[src/rtl/time_date_tracker.sv]
// MSF time/date tracker: decodes minute frames, confirms lock over several
// consecutive consistent frames and keeps a BCD clock through holdover.
module time_date_tracker #(
    parameter int CONFIRM_FRAMES   = 2,
    parameter int HOLDOVER_MINUTES = 30
) (
    input  logic       clk_i,
    input  logic       rst_i,
    input  logic       bits_valid_i,
    input  logic       bits_is_second_00_i,
    input  logic [1:0] bits_data_i,
    output logic [3:0] year_h_o,
    output logic [3:0] year_l_o,
    output logic       month_h_o,
    output logic [3:0] month_l_o,
    output logic [1:0] day_h_o,
    output logic [3:0] day_l_o,
    output logic [2:0] dow_o,
    output logic [1:0] hour_h_o,
    output logic [3:0] hour_l_o,
    output logic [2:0] minute_h_o,
    output logic [3:0] minute_l_o,
    output logic       valid_o,
    output logic       holdover_o,
    output logic       update_o,
    output logic       frame_error_o
);

    // Field order matches the on-air order, so the packed value is the
    // frame's seconds 17..51 read MSB first.
    typedef struct packed {
        logic [3:0] year_h;
        logic [3:0] year_l;
        logic       month_h;
        logic [3:0] month_l;
        logic [1:0] day_h;
        logic [3:0] day_l;
        logic [2:0] dow;
        logic [1:0] hour_h;
        logic [3:0] hour_l;
        logic [2:0] minute_h;
        logic [3:0] minute_l;
    } cal_t;

    typedef enum logic [1:0] {
        ST_UNLOCKED,
        ST_CONFIRMING,
        ST_LOCKED,
        ST_HOLDOVER
    } state_t;

    localparam logic [3:0] CONFIRM_N  = 4'(CONFIRM_FRAMES);
    localparam logic [7:0] HOLDOVER_N = 8'(HOLDOVER_MINUTES);

    function automatic logic is_leap(input logic [3:0] yh, input logic [3:0] yl);
        if (yh[0] == 1'b0) return (yl == 4'd0) || (yl == 4'd4) || (yl == 4'd8);
        else               return (yl == 4'd2) || (yl == 4'd6);
    endfunction

    function automatic logic [4:0] month_bin(input cal_t t);
        return 5'(t.month_h) * 5'd10 + 5'(t.month_l);
    endfunction

    function automatic logic [5:0] day_bin(input cal_t t);
        return 6'(t.day_h) * 6'd10 + 6'(t.day_l);
    endfunction

    function automatic logic [4:0] days_in_month(input cal_t t);
        case (month_bin(t))
            5'd2:                      return is_leap(t.year_h, t.year_l) ? 5'd29 : 5'd28;
            5'd4, 5'd6, 5'd9, 5'd11:   return 5'd30;
            default:                   return 5'd31;
        endcase
    endfunction

    // a[i] holds A(17+i); each field arrives MSB first, so bits are swapped here.
    function automatic cal_t decode(input logic [42:0] a);
        cal_t d;
        d.year_h   = {a[0], a[1], a[2], a[3]};
        d.year_l   = {a[4], a[5], a[6], a[7]};
        d.month_h  = a[8];
        d.month_l  = {a[9], a[10], a[11], a[12]};
        d.day_h    = {a[13], a[14]};
        d.day_l    = {a[15], a[16], a[17], a[18]};
        d.dow      = {a[19], a[20], a[21]};
        d.hour_h   = {a[22], a[23]};
        d.hour_l   = {a[24], a[25], a[26], a[27]};
        d.minute_h = {a[28], a[29], a[30]};
        d.minute_l = {a[31], a[32], a[33], a[34]};
        return d;
    endfunction

    // b[j] holds B(54+j); parity bits make each protected group odd.
    function automatic logic frame_ok(input logic [42:0] a, input logic [5:0] b, input cal_t d);
        logic marker_ok, parity_ok, range_ok;
        marker_ok = (a[42:35] == 8'b0111_1110);
        parity_ok = (^{b[0], a[7:0]})   && (^{b[1], a[18:8]}) &&
                    (^{b[2], a[21:19]}) && (^{b[3], a[34:22]});
        range_ok  = (d.year_h <= 4'd9) && (d.year_l <= 4'd9) &&
                    (d.month_l <= 4'd9) && (month_bin(d) >= 5'd1) && (month_bin(d) <= 5'd12) &&
                    (d.day_l <= 4'd9) && (day_bin(d) >= 6'd1) &&
                    (day_bin(d) <= 6'(days_in_month(d))) &&
                    (d.dow <= 3'd6) &&
                    (d.hour_l <= 4'd9) && ((d.hour_h < 2'd2) || (d.hour_l <= 4'd3)) &&
                    (d.hour_h <= 2'd2) &&
                    (d.minute_h <= 3'd5) && (d.minute_l <= 4'd9);
        return marker_ok && parity_ok && range_ok;
    endfunction

    // One-minute BCD increment with calendar carries.
    function automatic cal_t increment(input cal_t t);
        cal_t n;
        logic c_hour, c_day, c_month, c_year;
        n       = t;
        c_hour  = (t.minute_h == 3'd5) && (t.minute_l == 4'd9);
        c_day   = c_hour && (t.hour_h == 2'd2) && (t.hour_l == 4'd3);
        c_month = c_day && (day_bin(t) >= 6'(days_in_month(t)));
        c_year  = c_month && t.month_h && (t.month_l == 4'd2);
        if (t.minute_l == 4'd9) begin
            n.minute_l = 4'd0;
            n.minute_h = c_hour ? 3'd0 : t.minute_h + 3'd1;
        end else begin
            n.minute_l = t.minute_l + 4'd1;
        end
        if (c_day) begin
            n.hour_h = 2'd0;
            n.hour_l = 4'd0;
            n.dow    = (t.dow >= 3'd6) ? 3'd0 : t.dow + 3'd1;
        end else if (c_hour) begin
            if (t.hour_l == 4'd9) begin
                n.hour_l = 4'd0;
                n.hour_h = t.hour_h + 2'd1;
            end else begin
                n.hour_l = t.hour_l + 4'd1;
            end
        end
        if (c_month) begin
            n.day_h = 2'd0;
            n.day_l = 4'd1;
        end else if (c_day) begin
            if (t.day_l == 4'd9) begin
                n.day_l = 4'd0;
                n.day_h = t.day_h + 2'd1;
            end else begin
                n.day_l = t.day_l + 4'd1;
            end
        end
        if (c_year) begin
            n.month_h = 1'b0;
            n.month_l = 4'd1;
            if (t.year_l == 4'd9) begin
                n.year_l = 4'd0;
                n.year_h = (t.year_h == 4'd9) ? 4'd0 : t.year_h + 4'd1;
            end else begin
                n.year_l = t.year_l + 4'd1;
            end
        end else if (c_month) begin
            if (t.month_l == 4'd9) begin
                n.month_h = 1'b1;
                n.month_l = 4'd0;
            end else begin
                n.month_l = t.month_l + 4'd1;
            end
        end
        return n;
    endfunction

    state_t      state_q, state_d;
    cal_t        held_q, held_d;
    logic [42:0] a_q, a_d;
    logic [5:0]  b_q, b_d;
    logic [3:0]  cnt_q, cnt_d;
    logic [7:0]  miss_q, miss_d;
    logic        sec00_q, sec00_d;
    logic        update_q, update_d;
    logic        frame_error_q, frame_error_d;

    logic        boundary, good, consistent, held_changed;
    cal_t        frame_dec, held_inc;
    logic [3:0]  cnt_inc;
    logic [7:0]  miss_inc;

    assign boundary   = bits_is_second_00_i && !sec00_q;
    assign frame_dec  = decode(a_q);
    assign good       = frame_ok(a_q, b_q, frame_dec);
    assign held_inc   = increment(held_q);
    assign consistent = (frame_dec == held_inc);
    assign cnt_inc    = (cnt_q == 4'hF) ? cnt_q : cnt_q + 4'd1;
    assign miss_inc   = (miss_q == 8'hFF) ? miss_q : miss_q + 8'd1;

    // Shift in seconds, then evaluate the pre-shift frame at each boundary.
    // NOTE: every variable gets a default first so no path can infer a latch.
    always_comb begin
        state_d       = state_q;
        held_d        = held_q;
        cnt_d         = cnt_q;
        miss_d        = miss_q;
        a_d           = a_q;
        b_d           = b_q;
        sec00_d       = bits_is_second_00_i;
        held_changed  = 1'b0;
        frame_error_d = 1'b0;
        if (bits_valid_i) begin
            a_d = {bits_data_i[0], a_q[42:1]};
            b_d = {bits_data_i[1], b_q[5:1]};
        end
        if (boundary) begin
            case (state_q)
                ST_UNLOCKED: begin
                    if (good) begin
                        held_d       = frame_dec;
                        held_changed = 1'b1;
                        cnt_d        = 4'd1;
                        state_d      = (CONFIRM_N <= 4'd1) ? ST_LOCKED : ST_CONFIRMING;
                    end
                end
                ST_CONFIRMING: begin
                    if (!good) begin
                        state_d       = ST_UNLOCKED;
                        cnt_d         = 4'd0;
                        frame_error_d = 1'b1;
                    end else begin
                        held_d       = frame_dec;
                        held_changed = 1'b1;
                        if (consistent) begin
                            cnt_d = cnt_inc;
                            if (cnt_inc >= CONFIRM_N) state_d = ST_LOCKED;
                        end else begin
                            cnt_d         = 4'd1;
                            frame_error_d = 1'b1;
                        end
                    end
                end
                ST_LOCKED, ST_HOLDOVER: begin
                    held_changed = 1'b1;
                    if (!good) begin
                        held_d        = held_inc;
                        frame_error_d = 1'b1;
                        miss_d        = (state_q == ST_LOCKED) ? 8'd1 : miss_inc;
                        state_d       = (miss_d >= HOLDOVER_N) ? ST_UNLOCKED : ST_HOLDOVER;
                    end else begin
                        held_d = frame_dec;
                        miss_d = 8'd0;
                        if (consistent) begin
                            state_d = ST_LOCKED;
                        end else begin
                            state_d       = ST_CONFIRMING;
                            cnt_d         = 4'd1;
                            frame_error_d = 1'b1;
                        end
                    end
                end
                default: state_d = ST_UNLOCKED;
            endcase
        end
        update_d = held_changed && ((state_d == ST_LOCKED) || (state_d == ST_HOLDOVER));
    end

    // State, held time, shifters and pulse registers; reset overrides all.
    // NOTE: sequential state uses non-blocking assignments only.
    always_ff @(posedge clk_i) begin
        if (rst_i) begin
            state_q       <= ST_UNLOCKED;
            held_q        <= '0;
            a_q           <= '0;
            b_q           <= '0;
            cnt_q         <= '0;
            miss_q        <= '0;
            sec00_q       <= 1'b0;
            update_q      <= 1'b0;
            frame_error_q <= 1'b0;
        end else begin
            state_q       <= state_d;
            held_q        <= held_d;
            a_q           <= a_d;
            b_q           <= b_d;
            cnt_q         <= cnt_d;
            miss_q        <= miss_d;
            sec00_q       <= sec00_d;
            update_q      <= update_d;
            frame_error_q <= frame_error_d;
        end
    end

    assign year_h_o      = held_q.year_h;
    assign year_l_o      = held_q.year_l;
    assign month_h_o     = held_q.month_h;
    assign month_l_o     = held_q.month_l;
    assign day_h_o       = held_q.day_h;
    assign day_l_o       = held_q.day_l;
    assign dow_o         = held_q.dow;
    assign hour_h_o      = held_q.hour_h;
    assign hour_l_o      = held_q.hour_l;
    assign minute_h_o    = held_q.minute_h;
    assign minute_l_o    = held_q.minute_l;
    assign valid_o       = (state_q == ST_LOCKED) || (state_q == ST_HOLDOVER);
    assign holdover_o    = (state_q == ST_HOLDOVER);
    assign update_o      = update_q;
    assign frame_error_o = frame_error_q;

endmodule
[config.mk]
export PLATFORM = asap7
export DESIGN_NAME = time_date_tracker
export DESIGN_NICKNAME = d
export VERILOG_FILES = /design/src/rtl/time_date_tracker.sv
export SDC_FILE = /design/constraint.sdc
export NUM_CORES = 1
export LEC_CHECK = 0
export BUFFER_PORTS_ARGS = -buffer_cell BUFx4_ASAP7_75t_R
export CAP_MARGIN = 20
export CORE_ASPECT_RATIO = 1.75
export CORE_MARGIN = 2
export CORE_UTILIZATION = 29
export CORNER = TC
export CTS_BUF_LIST = BUFx8_ASAP7_75t_R BUFx16f_ASAP7_75t_R
export DETAILED_ROUTE_END_ITERATION = 10
export PLACE_DENSITY_LB_ADDON = 0.25
export SLEW_MARGIN = 20
export SYNTH_ARGS = -nofsm -noshare
export SYNTH_HDL_FRONTEND = slang
export SYNTH_SLANG_ARGS = --single-unit
[constraint.sdc]
# times in ps, capacitances in fF
create_clock -name clk_i -period 1177 [get_ports clk_i]
set_input_delay 117.7 -clock clk_i [delete_from_list [all_inputs] [get_ports clk_i]]
set_output_delay 117.7 -clock clk_i [all_outputs]
set_load 2 [all_outputs]
---- After elaboration in Yosys (flattened, before gate mapping) ----
Cells that the tools add are included.
cells by class
  $add $sub $neg .......................... 16
  multipliers ............................. 4
  divide/modulo/power cells ............... 0
  magnitude comparators ................... 19
  equal/unequal tests ..................... 41
  shifts and indexed selects .............. 0
  multiplexer cells ....................... 56
  bitwise gates (word level) .............. 2
  reductions and logical operators ........ 52
operators by type and width
  operator                                             number
  two-way mux 35 bit                                   2
  one-hot mux 35 bit (2 select lines)                  1
  two-way mux 4 bit                                    13
  equality test 4 bit, second input constant           9
  equality test 35 bit                                 1
  two-way mux 8 bit                                    4
  adder 4 x 1 -> 4 bit, second input constant          7
  logical AND 1 bit                                    26
  <= comparator 4 bit, second input constant           6
  two-way mux 6 bit                                    4
  equality test 5 x 3 -> 1 bit, second input constant  4
  equality test 5 x 4 -> 1 bit, second input constant  4
  two-way mux 2 bit                                    10
  equality test 4 x 2 -> 1 bit, second input constant  4
  equality test 4 x 3 -> 1 bit, second input constant  4
  parity 14 bit                                        1
  adder 6 x 4 -> 6 bit                                 2
  two-way mux 3 bit                                    4
  one-hot mux 4 bit (3 select lines)                   1
  parity 12 bit                                        1
  two-way mux 1 bit                                    11
  adder 5 x 4 -> 5 bit                                 2
  equality test 2 bit, second input constant           5
  equality test 5 x 2 -> 1 bit, second input constant  2
  other kinds (39)                                     62
word-level totals
  register bits ........................... 101
  bits in latches ......................... 0
  RAM bits ................................ 0
  bits in read-only memories .............. 0
  memories kept ........................... 0

---- Longest topological paths before layout ----
Gate-level depths: netlist of run 1.
  depth in word-level cells ............... 22
  mapped depth ............................ 17
  gate-level depth less buffers ........... 15

---- Least setup slack after synthesis of run 1 ----
Ideal clock, no wire load.
  path kind ............................... flip-flop to flip-flop
  start point ............................. reg held_q (netlist bit day_l_o[1])
  end point ............................... reg cnt_q[2]
  setup time .............................. 17.4 ps
  data arrival time ....................... 567.4 ps
  required time ........................... 1,159.6 ps
  path slack .............................. 592.2 ps
  stages on the path, launching flop included .. 17
  clock period less this slack ............ 584.8 ps
  cells stage by stage .................... DFFHQNx1 -> BUFx3 -> OR2x2 -> FAx1 -> INVx1 -> FAx1 -> INVx1 -> AND2x2 -> OR4x1 -> BUFx6f -> OR4x1 -> OA211x2 -> NOR3x1 -> AND5x2 -> AND5x2 -> AND5x2 -> OA22x2
on the way
  word-level cells in the longest chain between the ends .. 10
  elaborated cells on any way between the ends .. 20
RTL lines
  what                                                           RTL line  RTL
  from (decl)                                                    169       cal_t held_q, held_d;
  from (signal assigned)                                         274       held_q <= held_d;
  adder 6 x 4 -> 6 bit                                           65        return 6'(t.day_h) * 6'd10 + 6'(t.day_l);
  >= comparator 6 x 5 -> 1 bit                                   117       c_month = c_day && (day_bin(t) >= 6'(days_in_month(t)));
  logical AND 1 bit                                              117
  logical AND 1 bit (2 in series)                                118       c_year = c_month && t.month_h && (t.month_l == 4'd2);
  two-way mux 5 bit / two-way mux 8 bit (equally long branches)  148       if (c_year) begin
  equality test 35 bit *                                         187       assign consistent = (frame_dec == held_inc);
  two-way mux 4 bit                                              225       if (consistent) begin
  two-way mux 4 bit                                              218       if (!good) begin
  one-hot mux 4 bit (3 select lines)                             208       case (state_q)
  to (signal assigned)                                           277       cnt_q <= cnt_d;
  to (decl)                                                      172       logic [3:0] cnt_q, cnt_d;
Every way passes the cells marked *; elsewhere a longest branch is shown, timed or not.
A chain may end at the register's enable or synchronous reset.

---- Worst setup path after layout of run 1 ----
  start point ............................. reg a_q[14]
  end point ............................... reg held_q (netlist bit year_h_o[1])
on the way
  word-level cells in the longest chain between the ends .. 14
  elaborated cells on any way between the ends .. 22
RTL lines
  what                                                                               RTL line  RTL
  from (decl)                                                                        170       logic [42:0] a_q, a_d;
  from (signal assigned)                                                             265       a_q <= '0;
  from (signal assigned)                                                             275       a_q <= a_d;
  multiplier 2 x 3 -> 5 bit                                                          65
  adder 6 x 4 -> 6 bit                                                               65
  >= comparator 6 x 1 -> 1 bit                                                       101       (d.day_l <= 4'd9) && (day_bin(d) >= 6'd1) &&
  logical AND 1 bit (2 in series)                                                    101
  logical AND 1 bit                                                                  102       (day_bin(d) <= 6'(days_in_month(d))) &&
  logical AND 1 bit                                                                  103       (d.dow <= 3'd6) &&
  logical AND 1 bit (2 in series)                                                    104       (d.hour_l <= 4'd9) && ((d.hour_h < 2'd2) || (d.hour_l <= 4'd3)) &&
  logical AND 1 bit                                                                  105       (d.hour_h <= 2'd2) &&
  logical AND 1 bit                                                                  106       (d.minute_h <= 3'd5) && (d.minute_l <= 4'd9);
  logical AND 1 bit *                                                                107       return marker_ok && parity_ok && range_ok;
  two-way mux 35 bit / != test 2 x 1 -> 1 bit (equally long branches)                --
  one-hot mux 35 bit (2 select lines) / AND reduction 2 bit (equally long branches)  --
Marks and branches as above.

==> flow_summary.yaml, run 1 <==
logic_synthesis:
  syn_nets: 1012
  synth-compound-area-share_pct: 26.8
  synth_xor_area_share_pct: 9.88
  synth_cell_types: 47
  synth_comb_area_leader: "simple AND/OR/NAND/NOR gates"
  ys_seq_area_share_pct: 24.2
  netlist_area_um2: 122
  syn_avg_cell_area_um2: 0.122
  synth_flop_cell: "DFFHQNx1"
  synthCells: 1002
  synthSimpleGateAreaFrac_pct: 28.1
  ys_ff_latch: 101
  synthAdderAreaFrac_pct: 0.886
  async_reset_ff_share_pct: 0
  yosysWarningCount: 1
drt:
  postRouteAntennaNets: 0
  drc_errors: 0
  wl_m3_um: 1890
  wl_m2_um: 1120
  wl_m4_um: 181
  vias: 9179
  drt_wl_total_um: 3290
  wl_per_cell_um: 2.79
  drtPass1Iterations: 4
  vias_per_cell: 7.80
  drtIter0Drc: 202
floorplanning:
  die_h_um: 31.1
  ios: 45
  start_util_pct: 29.6
  die_area_um2: 606
  die_w_um: 19.5
  core_area_um2: 411
  rows: 99
setup_path:
  rr_startpoint: "a_q[14]$_SDFFE_PP0P_"
  reg2regPathDepth: 15
  crit_fanout: 44
  cp-startpoint: "a_q[14]$_SDFFE_PP0P_"
  required_ps: 1223
  worstSetupStartpointType: "register"
  reg2reg_to: "year_h_o[1]$_SDFFE_PP0P_"
  cp.arrival_ps: 757
  cp-end-kind: "register"
  crit_type: "register to register"
  r2r_setup_slack_ps: 465
cts:
  cts.clk_slew.worst_paths_ps: 21
  cts_tree: "built"
  cts_resized: 0
  hold_buffers: 0
  htreeDepth: 3
  cts-root-buf: "BUFx8"
  clock_sinks: 101
  postCtsSetupRepairBufs: 0
  cts.path.max_buffers: 2
  clk_latency_ps: 60
  numCtsBuffers: 9
timing:
  skew_ps: 4.47
  rsz0062_at_grt: "false"
  fin_crit_ps: 712
  finalSetupViolCount: 0
  slew_headroom_pct: 23.7
  fmax_ghz: 1.40
  fin_crit_sh_pct: 60.5
  whs_ps: 63.0
  tightest_slew_ps: 244
  hold_violations: 0
  drv_slew: 0
  setup-tns-final_ps: 0
layout:
  drive_gt1_share_pct: 38.7
  final_area_um2: 128
  area_growth_pct: 4.72
  fillers: 2028
  antenna_cells: 0
  fin_nets: 984
  regArea_um2: 29.5
  multiInputGateArea_um2: 80.0
pwr:
  p_leak_uw: 0.121
  peakVddDrop_uv: 616
  powerDensity_mw_per_mm2: 1810
grt:
  grt_pass1_vias: 8300
  grt_max_degree: 80
  track_usage_pct: 6.41
  overflow: 0
  grt_pass1_wl_um: 4880
min_path:
  worstHoldEndpoint: "frame_error_o$_SDFF_PP0_"
  hp-start: "sec00_q$_SDFF_PP0_"
  min_path_cells: 1
  hold_path.class: "register to register"
flow_run:
  cap_violations: 0
status:
  status: "complete, no violations"
placement:
  port_buffers: 44
  dpl.hpwl_um: 2420
  gp_congestion: 0.551
  place_area_um2: 125
## cells by family (layout without fill, tap and decap cells)
logic type | Yosys count | count (layout)
buf+inv | 190 | 167
simple gates | 351 | 351
flops | 101 | 101
xor+xnor | 75 | 75
fa+ha+maj | 6 | 6
compound gates | 279 | 279
## layout by cell type (no fill, tap or decap), types with 7 or more instances in the layout
| master | count |
|---|---|
| DFFHQNx1 | 101 |
| OA211x2 | 90 |
| INVx1 | 89 |
| NAND2x1 | 84 |
| XNOR2x2 | 63 |
| AO21x1 | 61 |
| OR3x1 | 53 |
| AND2x2 | 49 |
| OA21x2 | 47 |
| BUFx4 | 44 |
| AND3x1 | 35 |
| OR4x1 | 31 |
| NOR2x1 | 24 |
| AND4x1 | 24 |
| OAI21x1 | 17 |
| AOI211x1 | 17 |
| INVx2 | 14 |
| OR2x2 | 12 |
| XOR2x2 | 12 |
| AOI21x1 | 12 |
| AND5x1 | 11 |
| OR5x1 | 10 |
| BUFx8 | 9 |
| AO22x1 | 8 |
| AND5x2 | 7 |
## flip-flops by register name (all words and copies together), names as in the netlist
signal         cells
a_q               43
miss_q             8
b_q                6
cnt_q              4
day_l_o            4
hour_l_o           4
minute_l_o         4
month_l_o          4
year_h_o           4
year_l_o           4
dow_o              3
minute_h_o         3
day_h_o            2
hour_h_o           2
state_q            2
frame_error_o      1
month_h_o          1
sec00_q            1
update_o           1
## report_power, final
group	internal [uW]	switching [uW]	leakage, uW	total (uW)
Clock	39.0	38.6	0.00350	77.7
Sequential	105	6.81	0.0224	112
Combinational	24.4	17.1	0.0954	41.6
Total	168	62.5	0.121	231
## critical path, cell delays in order (launching register included)
cell and delay [ps]:
DFFHQNx1 95, NOR2x1 33, FAx1 40, FAx1 55, INVx1 17, AND5x1 25, INVx1 8, AND3x1 23
AND4x1 29, AND5x1 96, NOR2x1 49, BUFx3 63, OA211x2 76, OR3x1 30, OA21x2 19, NOR2x1 11
## layer usage
layer	GRT usage [%]	up-vias	part of all wire, %
M1	-	3478	-
M2	12.1	5267	34
M3	15.3	376	58
M4	1.45	58	5.5
M5	1.75	0	2.7
M6	0	0	0
M7	0	-	0
## through the flow
| step | std cells | worst slack (ps) | power, uW | utilization (%) |
|---|---|---|---|---|
| CTS | 1177 | 490 | 233 | 31.0 |
| detailed placement | 1161 | 487 | 157 | 30.4 |
| global placement | 1161 | 495 | 157 | 30.4 |
| floorplan | 1002 | 592 | 153 | - |
| finish | 1177 | 465 | 231 | 31.0 |
| global route | 1177 | 444 | 238 | 31.0 |
## synth_stat cells, types with 2 or more instances
library cell / n / area share, %
AO221x1: 3 / 0.36
OR3x1: 53 / 3.8
OR2x2: 12 / 0.86
AOI21x1: 12 / 1.1
INVx1: 89 / 3.2
AND5x2: 7 / 1.7
AO211x2: 2 / 0.38
AND5x1: 11 / 1.1
BUFx4f: 8 / 0.77
AOI211x1: 17 / 2.4
AO32x1: 2 / 0.19
AND2x2: 49 / 3.5
AO31x2: 5 / 0.96
OR5x1: 10 / 0.96
BUFx3: 8 / 0.57
FAx1: 4 / 0.67
NAND2x1: 84 / 6.0
XOR2x2: 12 / 1.6
AND3x1: 35 / 2.5
INVx8: 2 / 0.24
AO21x1: 61 / 4.4
OAI22x1: 6 / 0.72
OA22x2: 6 / 0.72
OA211x2: 90 / 8.6
OAI21x1: 17 / 1.6
NAND3x1: 4 / 0.53
MAJx2: 2 / 0.22
XNOR2x2: 63 / 8.3
BUFx6f: 6 / 0.72
BUFx2: 64 / 3.8
AO22x1: 8 / 0.86
DFFHQNx1: 101 / 24
NOR3x1: 3 / 0.40
OA21x2: 47 / 3.9
OR4x1: 31 / 2.6
AND4x1: 24 / 2.0
NOR2x1: 24 / 1.7
INVx2: 11 / 0.53
## worst max path at each step
stage	endpoint	slack (ps)
detailed placement	year_h_o[1]$_SDFFE_PP0P_	487
global placement	year_h_o[1]$_SDFFE_PP0P_	495
CTS	year_h_o[1]$_SDFFE_PP0P_	490
global route	year_h_o[1]$_SDFFE_PP0P_	444
finish	year_h_o[1]$_SDFFE_PP0P_	465
floorplan	cnt_q[2]$_SDFFE_PP0P_	592
## area by class of cell
| type | count | area share, % |
|---|---|---|
| Clock buffer | 11 | 1.74 |
| Clock inverter | 5 | 0.263 |
| Inverter | 103 | 3.85 |
| Multi-Input combinational cell | 711 | 62.7 |
| Sequential cell | 101 | 23.1 |
| Tap cell | 198 | 4.53 |
| Timing Repair Buffer | 48 | 3.80 |
No activity file was read; power rests on OpenSTA's default activity.
==> inputs of run 2 (changes only) <==
clock period = 670 ps   (was 1177 ps; I/O delays follow)
==> run 2 against run 1 <==
Against the previous run: sequential power increased by 74%; critical path depth decreased by 1; via count decreased by 0.71%; utilization increased by 0.25 points; die area unchanged; worst hold slack got worse by 23 ps; cell area increased by 0.81%; sequential cell count unchanged; routed wire length increased by 1.9%; maximum frequency increased by 17%; sequential share of layout area decreased by 0.19 points; global-route usage increased by 0.11 points; largest cell class unchanged; largest power group unchanged; highest routed layer unchanged.
==> flow_summary.yaml, run 2 (synthesis results as in run 1) <==
cts:
  clk_latency_ps: 60
  cts.path.max_buffers: 2
  numCtsBuffers: 9
  cts.clk_slew.worst_paths_ps: 20
  cts_tree: "built"
  cts-root-buf: "BUFx8"
  htreeDepth: 3
  cts_resized: 0
  postCtsSetupRepairBufs: 0
  clock_sinks: 101
  hold_buffers: 0
layout:
  most-common-layout-cells: "DFFHQNx1 (101), OA211x2 (90), INVx1 (89), NAND2x1 (84), XNOR2x2 (63)"
  antenna_cells: 0
  final_common_cell: "DFFHQNx1"
  area_growth_pct: 5.57
  fin_nets: 997
  largest_reg_flops: 43
  final_area_um2: 129
  regMostFlops: "a_q"
  drive_gt1_share_pct: 39.5
  reg.largest.list: "a_q (43), miss_q (8), b_q (6)"
  instances_no_fill: 1190
timing:
  rsz0062_at_grt: "false"
  fmax_ghz: 1.64
  tightest_slew_ps: 236
  drv_slew: 0
  fin_crit_ps: 610
  fin_crit_sh_pct: 91.0
  whs_ps: 40.1
  skew_ps: 4.57
  setup-tns-final_ps: 0
  hold_violations: 0
  slew_headroom_pct: 26.2
  finalSetupViolCount: 0
floorplanning:
  core_area_um2: 411
  start_util_pct: 29.6
  rows: 99
  die_h_um: 31.1
  die_w_um: 19.5
  die_area_um2: 606
  ios: 45
drt:
  drt_wl_total_um: 3350
  vias: 9114
  drtIter0Drc: 218
  wl_per_cell_um: 2.81
  postRouteAntennaNets: 0
  drc_errors: 0
  drtPass1Iterations: 4
  vias_per_cell: 7.66
placement:
  placed_cells: 1174
  gp_congestion: 0.574
  dpl.hpwl_um: 2510
  place_area_um2: 126
  port_buffers: 44
setup_path:
  crit_type: "register to register"
  cp-startpoint: "day_l_o[2]$_SDFFE_PP0P_"
  rr_startpoint: "day_l_o[2]$_SDFFE_PP0P_"
  cp-end-kind: "register"
  worstSetupStartpointType: "register"
  required_ps: 717
  cp.arrival_ps: 656
  crit_fanout: 10
grt:
  grt_pass1_wl_um: 4930
  track_usage_pct: 6.52
  grt_max_degree: 76
  overflow: 0
  grt_pass1_vias: 8375
min_path:
  hold_path.class: "primary input to register"
  hp-start: "bits_is_second_00_i"
pwr:
  powerDensity_mw_per_mm2: 3030
  p_leak_uw: 0.123
  finalPower_uw: 390
  peakVddDrop_uv: 1130
status:
  status: "complete, no violations"
flow_run:
  cap_violations: 0
## run 2: critical path: stages, from the launching register on
cell and delay [ps]:
DFFHQNx1 80, FAx1 37, INVx1 19, FAx1 49, INVx1 35, NAND2x1 23
AND4x1 67, AND5x1 49, AND3x1 26, AO211x2 27, XNOR2x2 24, AND4x2 42
AND5x2 51, AND5x2 42, OA22x2 23
## run 2: layout make-up
cell class,instances,area (um^2)
clock buffer,9,1.57
clock inverter,7,0.816
fill,1970,283
inverter,103,4.91
multi-input combinational,711,80.0
sequential,101,29.5
tap,198,5.77
timing repair buffer,61,6.04
## run 2: worst paths after layout
check / end / slack, ps / cells after the start
worst max-delay path: cnt_q[2]$_SDFFE_PP0P_ / 60 / 14
worst min-delay path: sec00_q$_SDFF_PP0_ / 40 / 2
worst max register to register: cnt_q[2]$_SDFFE_PP0P_ / 60 / 14
worst min register to register: frame_error_o$_SDFF_PP0_ / 61 / 1
## run 2: power breakdown
part / total [uW] / internal, uW / switching [uW] / leakage [uW]
registers: 195 / 184 / 11.1 / 0.0224
logic: 73.6 / 43.1 / 30.4 / 0.0981
clock network: 121 / 51.2 / 70.1 / 0.00285
total: 390 / 278 / 112 / 0.123
## run 2: through the flow
| step | setup WS [ps] | util [%] |
|---|---|---|
| 6_report | 60.3 | 31.3 |
| 3_3_place_gp | 74.4 | 30.7 |
| 4_1_cts | 64.6 | 31.3 |
| 3_5_place_dp | 66.6 | 30.7 |
| 5_1_grt | 39.1 | 31.3 |
| 2_1_floorplan | 85.2 | - |
## run 2: per-layer routing
metal	wire, um	up-vias	track usage [%]
M1	-	3504	-
M2	1170	5228	12.3
M3	1930	332	15.7
M4	163	50	1.35
M5	89	0	1.77
M6	0	0	0
M7	0	-	0
